[src/rtl/logic_op_arbiter.sv]
// Round-robin arbiter sharing one bitwise logic unit (AND/OR/NOT, optional XOR) among NREQ requesters.
// Define LOGIC_OP_ARBITER_XOR_EN to make opcode 11 compute XOR; otherwise it returns zero with out_err set.
module logic_op_arbiter #(
  parameter int unsigned NREQ  = 4,
  parameter int unsigned WIDTH = 8,
  parameter int unsigned IDW   = 2
) (
  input  logic                    clk,
  input  logic                    rst,
  input  logic [NREQ-1:0]         req_valid,
  output logic [NREQ-1:0]         req_ready,
  input  logic [2*NREQ-1:0]       req_op,
  input  logic [WIDTH*NREQ-1:0]   req_in1,
  input  logic [WIDTH*NREQ-1:0]   req_in2,
  output logic                    out_valid,
  input  logic                    out_ready,
  output logic [WIDTH-1:0]        out_data,
  output logic [IDW-1:0]          out_id,
  output logic                    out_err,
  output logic                    busy
);

  localparam int unsigned OPW = 2;

  typedef enum logic [1:0] {
    IDLE = 2'b00,
    EXEC = 2'b01,
    RESP = 2'b10
  } state_t;

  state_t           state;
  state_t           next_state;
  logic [IDW-1:0]   rr_ptr;
  logic [IDW-1:0]   win;
  logic [IDW-1:0]   id_q;
  logic             found;
  logic             accept;
  logic             complete;
  logic [OPW-1:0]   op_q;
  logic [OPW-1:0]   sel_op;
  logic [WIDTH-1:0] in1_q;
  logic [WIDTH-1:0] in2_q;
  logic [WIDTH-1:0] sel_in1;
  logic [WIDTH-1:0] sel_in2;
  logic [WIDTH-1:0] result;
  logic             result_err;
  int unsigned      pos;

  // First valid requester at or above rr_ptr, wrapping at NREQ-1
  always_comb begin
    found = 1'b0;
    win   = '0;
    pos   = 0;
    for (int unsigned k = 0; k < NREQ; k++) begin
      pos = 32'(rr_ptr) + k;
      if (pos >= NREQ) pos = pos - NREQ;
      if (!found && req_valid[IDW'(pos)]) begin
        found = 1'b1;
        win   = IDW'(pos);
      end
    end
  end

  // Payload of the current winner
  always_comb begin
    sel_op  = '0;
    sel_in1 = '0;
    sel_in2 = '0;
    for (int unsigned i = 0; i < NREQ; i++) begin
      if (win == IDW'(i)) begin
        sel_op  = req_op[OPW*i +: OPW];
        sel_in1 = req_in1[WIDTH*i +: WIDTH];
        sel_in2 = req_in2[WIDTH*i +: WIDTH];
      end
    end
  end

  always_ff @(posedge clk or posedge rst) begin
    if (rst) state <= IDLE;
    else     state <= next_state;
  end

  // Grants only in IDLE; a completion cycle never grants, so the next grant waits for IDLE
  always_comb begin
    next_state = state;
    req_ready  = '0;
    accept     = 1'b0;
    complete   = 1'b0;
    case (state)
      IDLE: begin
        if (found && !rst) begin
          req_ready[win] = 1'b1;
          accept         = 1'b1;
          next_state     = EXEC;
        end
      end
      EXEC: next_state = RESP;
      RESP: begin
        if (out_valid && out_ready) begin
          complete   = 1'b1;
          next_state = IDLE;
        end
      end
      default: next_state = IDLE;
    endcase
  end

  // Shared gate datapath
  always_comb begin
    result     = '0;
    result_err = 1'b0;
    case (op_q)
      2'b00: result = in1_q & in2_q;
      2'b01: result = in1_q | in2_q;
      2'b10: result = ~in1_q;
      2'b11: begin
`ifdef LOGIC_OP_ARBITER_XOR_EN
        result = in1_q ^ in2_q;
`else
        result_err = 1'b1;
`endif
      end
      default: result = '0;
    endcase
  end

  always_ff @(posedge clk or posedge rst) begin
    if (rst) begin
      op_q      <= '0;
      in1_q     <= '0;
      in2_q     <= '0;
      id_q      <= '0;
      rr_ptr    <= '0;
      out_valid <= 1'b0;
      out_data  <= '0;
      out_id    <= '0;
      out_err   <= 1'b0;
      busy      <= 1'b0;
    end else begin
      if (accept) begin
        op_q  <= sel_op;
        in1_q <= sel_in1;
        in2_q <= sel_in2;
        id_q  <= win;
        busy  <= 1'b1;
      end
      if (state == EXEC) begin
        out_data  <= result;
        out_id    <= id_q;
        out_err   <= result_err;
        out_valid <= 1'b1;
      end
      // Pointer moves past the winner only once its result is consumed
      if (complete) begin
        out_valid <= 1'b0;
        busy      <= 1'b0;
        rr_ptr    <= (id_q == IDW'(NREQ - 1)) ? '0 : id_q + IDW'(1);
      end
    end
  end

endmodule

[config.mk]
export PLATFORM = asap7
export DESIGN_NAME = logic_op_arbiter
export DESIGN_NICKNAME = d
export VERILOG_FILES = /design/src/rtl/logic_op_arbiter.sv
export SDC_FILE = /design/constraint.sdc
export NUM_CORES = 1
export LEC_CHECK = 0
export BUFFER_PORTS_ARGS = -buffer_cell BUFx2_ASAP7_75t_R
export CAP_MARGIN = 20
export CORE_ASPECT_RATIO = 1.2
export CORE_UTILIZATION = 58
export CORNER = TC
export DETAILED_ROUTE_END_ITERATION = 7
export PLACE_DENSITY = 0.88
export SYNTH_ARGS = -nofsm -noshare
export SYNTH_HDL_FRONTEND = slang
export SYNTH_SLANG_ARGS = --single-unit
[constraint.sdc]
# times in ps, capacitances in fF
create_clock -name clk -period 850 [get_ports clk]
set_input_delay 42.5 -clock clk [delete_from_list [all_inputs] [get_ports clk]]
set_output_delay 42.5 -clock clk [all_outputs]
set_load 5 [all_outputs]
Yosys cells after proc, flatten, opt, wreduce, memory -nomap -nowiden
Index checks and enable logic that the tools add are counted.
{"block": "totals", "elab_cells": 109, "ff_bits": 37}
{"block": "classes", "magnitude_cmp": 10, "add_sub_neg": 8, "n_mux": 50, "eq_ne": 11, "bitwise": 3, "reduce_logical": 16}
{"op": "two-way mux 8 bit", "count": 8}
{"op": "two-way mux 2 bit", "count": 15}
{"op": "one-hot mux 8 bit (3 select lines)", "count": 1}
{"op": "two-way mux 1 bit", "count": 18}
{"op": "< comparator 2 x 3 -> 1 bit, second input constant", "count": 5}
{"op": "== test 2 bit, second input constant", "count": 6}
{"op": ">= comparator 3 bit, second input constant", "count": 3}
{"op": "AND 8 bit", "count": 1}
{"op": "binary-select mux 1 bit (select 2 bit)", "count": 4}
{"op": "two-way mux 4 bit", "count": 2}
{"op": "inverter 8 bit", "count": 1}
{"op": "OR 8 bit", "count": 1}
{"op": "subtractor 2 x 1 -> 2 bit, second input constant", "count": 4}
{"op": "adder 2 x 2 -> 3 bit, second input constant", "count": 2}
{"op": "== test 2 x 1 -> 1 bit, second input constant", "count": 3}
{"op": "logical AND 1 bit", "count": 6}
{"op": "logical NOT 2 bit", "count": 3}
{"op": "one-hot mux 2 bit (3 select lines)", "count": 1}
{"op": "logical NOT 1 bit", "count": 4}
{"op": "inequality test 2 bit, second input constant", "count": 2}
{"op": "nonzero test 2 bit", "count": 2}
{"op": "adder 2 x 1 -> 3 bit, second input constant", "count": 1}
{"op": ">= comparator 2 x 3 -> 1 bit, second input constant", "count": 1}
{"op": "adder 2 x 1 -> 2 bit, second input constant", "count": 1}
{"op": "other kinds (3)", "count": 3}

Logic depth before layout (Yosys ltp)
{"block": "depth", "ltp_word": 20, "depth_mapped": 7, "depth_no_buf": 5}

Worst setup path after synthesis
OpenSTA, ideal clock, no wires.
{"block": "synth_timing", "path_type": "in2out", "from": "in rst", "to": "out req_ready[0]", "cell_stages": 5, "path_buffers": 2, "arrival_ps": 315.7, "path_slack_ps": 491.8, "cell_sequence": "INVx1 AND4x1 BUFx4f BUFx3 AND3x1"}
{"block": "synth_between", "elab_chain_cells": 4}
{"element": "from (decl)", "line": "9", "rtl": "input logic rst,"}
{"element": "logical NOT 1 bit (no line)"}
{"element": "logical AND 1 bit", "line": "91", "rtl": "if (found && !rst) begin"}
{"element": "two-way mux 4 bit", "line": "91"}
{"element": "two-way mux 4 bit", "line": "89", "rtl": "case (state)"}
{"element": "to (decl)", "line": "11", "rtl": "output logic [NREQ-1:0] req_ready,"}
No other way between the ends.

Worst setup path in the final report
{"block": "layout_timing", "from": "reg rr_ptr[0]", "to": "out req_ready[2]"}
{"block": "layout_between", "elab_chain_cells": 20, "word_cells_on_any_way": 45, "cone_classes": "add/sub (7); order compare (6); mux (24); reduce/logical (8)"}
{"element": "from (decl)", "line": "33", "rtl": "logic [IDW-1:0] rr_ptr;"}
{"element": "from (signal assigned)", "line": "157", "rtl": "rr_ptr <= (id_q == IDW'(NREQ - 1)) ? '0 : id_q + IDW'(1);"}
{"element": "branches (longest 18 deep; another with adder 2 x 1 -> 3 bit)"}
{"element": "two-way mux 4 bit (*)", "line": "91"}
{"element": "two-way mux 4 bit (*)", "line": "89"}
Every way passes the cells marked *. The select of a mux whose other input is x is not followed.

==> qor.yml <==
path_depth: 6
dp_slack_ps: 428
arrival_ps: 426
vias: 3080
io_pins: 96
synth_top_area_share_pct: 32.0
totalWireLength_um: 825
synth-main-ff-cell: "DFFASRHQNx1"
synth.most_common_cell: "OA211x2"
yosysWarnings: 1
period_share_pct: 55.2
synth-seq-cells: 37
setup_viol_count_final: 0
critPathMaxStageDelay_ps: 81
cts_tree: "done"
clockBufferDepth: 2
async_flop_share_pct: 100
ant_nets: 0
wl_m4_um: 87
netlist_area_um2: 43.9
wl_per_cell_um: 1.83
post_dp_cell_area_um2: 51.5
syn_inst: 269
start_util_pct: 60.6
power.density_nw_per_um2: 6930
grt_pass1_vias: 3046
worst-path-max-fanout: 38
crit_type: "register to primary output"
hpwl_um: 668
core_area_um2: 72.4
fmax_mhz: 2130
slew_violations: 0
crit_family: "compound AO/OA/AOI/OAI gates"
ctsResizeCount: 0
synthToLayoutAreaGrowth_pct: 19.4
fp.dieH_um: 11.5
finalSetupTns_ps: 0
slew_headroom_pct: 28.3
synth.top_cells.by_area: "DFFASRHQNx1 (32%), AO211x2 (19%), OA211x2 (11%)"
port_buffers: 95
crit_buf_inv: 2
postCtsSetupBuffers: 0
hold_violations: 0
reg2reg_depth: 6
worstSetupStartpointType: "register"
synth_top_area_cell: "DFFASRHQNx1"
synth_area_per_cell_um2: 0.163
synthTopCellsByCount: "OA211x2 (40), DFFASRHQNx1 (37), AO211x2 (36)"
grt_max_degree: 40
clock-sinks: 37
power.leakage_uw: 0.0326
final.setup.worst_slack_ps: 381
drt_iter0_drc: 46
critPathCaptureType: "primary output"
cp.required_ps: 808
grtUsageTotal_pct: 8.82
fin_crit_ps: 469
hold_path_class: "primary input to asynchronous set/reset pin"
htreeDepth: 2
grt_pass1_wl_um: 1350
finClkSkew_ps: 5.39
die-area_um2: 115
rows: 34
cap_violations: 0
rsz0062_at_grt: "no"
whs_ps: 17.2
synthDistinctLibCells: 25
timing.rr.start: "rr_ptr[0]"
drt_first_pass_iters: 3
hold_buffers: 0
cts-root-buf: "BUFx2"
final_core_util_pct: 72.4
worst_path_max_delay_cell: "DFFASRHQNx1"
wl_m2_um: 282
final_nets: 461
gr-total-overflow: 0
diodes: 0
die-width_um: 9.94
place_congestion: 0.538
status: "finished clean"
drive_above_1_share_pct: 59.5
path_clk_slew_ps: 36
dr_wl_m3_um: 396
seq_area_frac_synth_pct: 32.0
drc: 0
reg2reg_slack_ps: 461
design_area_um2: 52.4
clkLatencyLatePin_ps: 53
cts_buffers: 5
max-vdd-ir-drop_mv: 1.58
worstPathCellList: "NAND2x1, OA211x2, OAI21x1, BUFx3, AND3x1, BUFx2"
r2r_end: "in2_q[4]"
worst_pin_slew_ps: 229
vias_per_cell: 6.83
[state kept, by name (all words and copies together) (netlist names)]
name       cells
out_err        1
rr_ptr         2
out_id         2
state          2
in2_q          8
out_valid      1
busy           1
op_q           2
in1_q          8
id_q           2
out_data       8
[layout by cell type (no fill, tap or decap), types with 2 or more instances in the layout]
cell	synthesis	final
BUFx10	0	2
NOR2x1	20	20
OAI21x1	3	3
OA211x2	40	40
AO221x1	8	8
AO21x1	5	5
TIEHIx1	1	37
OA21x2	15	15
DFFASRHQNx1	37	37
AO31x2	18	18
INVx1	30	30
AO211x2	36	36
BUFx3	4	3
AND2x2	2	2
BUFx2	12	100
OR3x1	2	2
AND3x1	4	4
MAJx2	8	8
OR2x2	2	2
NAND2x1	7	7
[logic make-up after synthesis]
| kind of cell | Yosys count | share of synthesized area (%) |
|---|---|---|
| AND/OR/NAND/NOR | 39 | 7.84 |
| XOR/XNOR | 1 | 0.366 |
| buffers and inverters | 58 | 10.0 |
| flip-flops | 37 | 32.0 |
| adder cells (fa/ha/maj) | 8 | 2.39 |
| AO/OA/AOI/OAI | 125 | 47.3 |
| other | 1 | 0.0997 |
[routing by layer]
| metal | vias up | track usage [%] | part of all wire, % |
|---|---|---|---|
| M2 | 1643 | 17.8 | 34 |
| M7 | - | 0 | 0 |
| M6 | 0 | 0 | 0 |
| M5 | 0 | 4.35 | 7.0 |
| M3 | 201 | 17.6 | 48 |
| M4 | 47 | 3.63 | 11 |
| M1 | 1189 | - | - |
[report_power, final]
group | internal [uW] | total (uW) | switching, uW
combinational | 105 | 216 | 110
sequential | 88.2 | 114 | 25.3
clock | 16.4 | 33.7 | 17.3
[per-stage QoR]
step | cells | power (uW)
2_1_floorplan | 305 | 321
3_3_place_gp | 443 | 327
3_5_place_dp | 443 | 331
4_1_cts | 451 | 363
5_1_grt | 451 | 375
6_report | 451 | 363
[how the worst max path moves through the flow]
stage,slack [ps],start,to
4_1_cts,386,rr_ptr[0],req_ready[2]
3_5_place_dp,428,req_valid[3],op_q[0]
3_3_place_gp,439,req_valid[3],op_q[1]
2_1_floorplan,492,rst,req_ready[0]
6_report,381,rr_ptr[0],req_ready[2]
5_1_grt,370,rr_ptr[0],req_ready[2]
[final cells by class]
| type | instances | area, um2 |
|---|---|---|
| Multi-Input combinational cell | 173 | 25.4 |
| Fill cell | 378 | 20.0 |
| Sequential cell | 37 | 14.0 |
| Timing Repair Buffer | 98 | 7.19 |
| Tap cell | 68 | 1.98 |
| Tie cell | 37 | 1.62 |
| Inverter | 30 | 1.31 |
| Clock buffer | 7 | 0.773 |
| Clock inverter | 1 | 0.0875 |
[tightest hold or removal path: stages]
cell and delay [ps]:
BUFx2 15, INVx1 7, BUFx3 47
(Power assumes the default switching activity.)
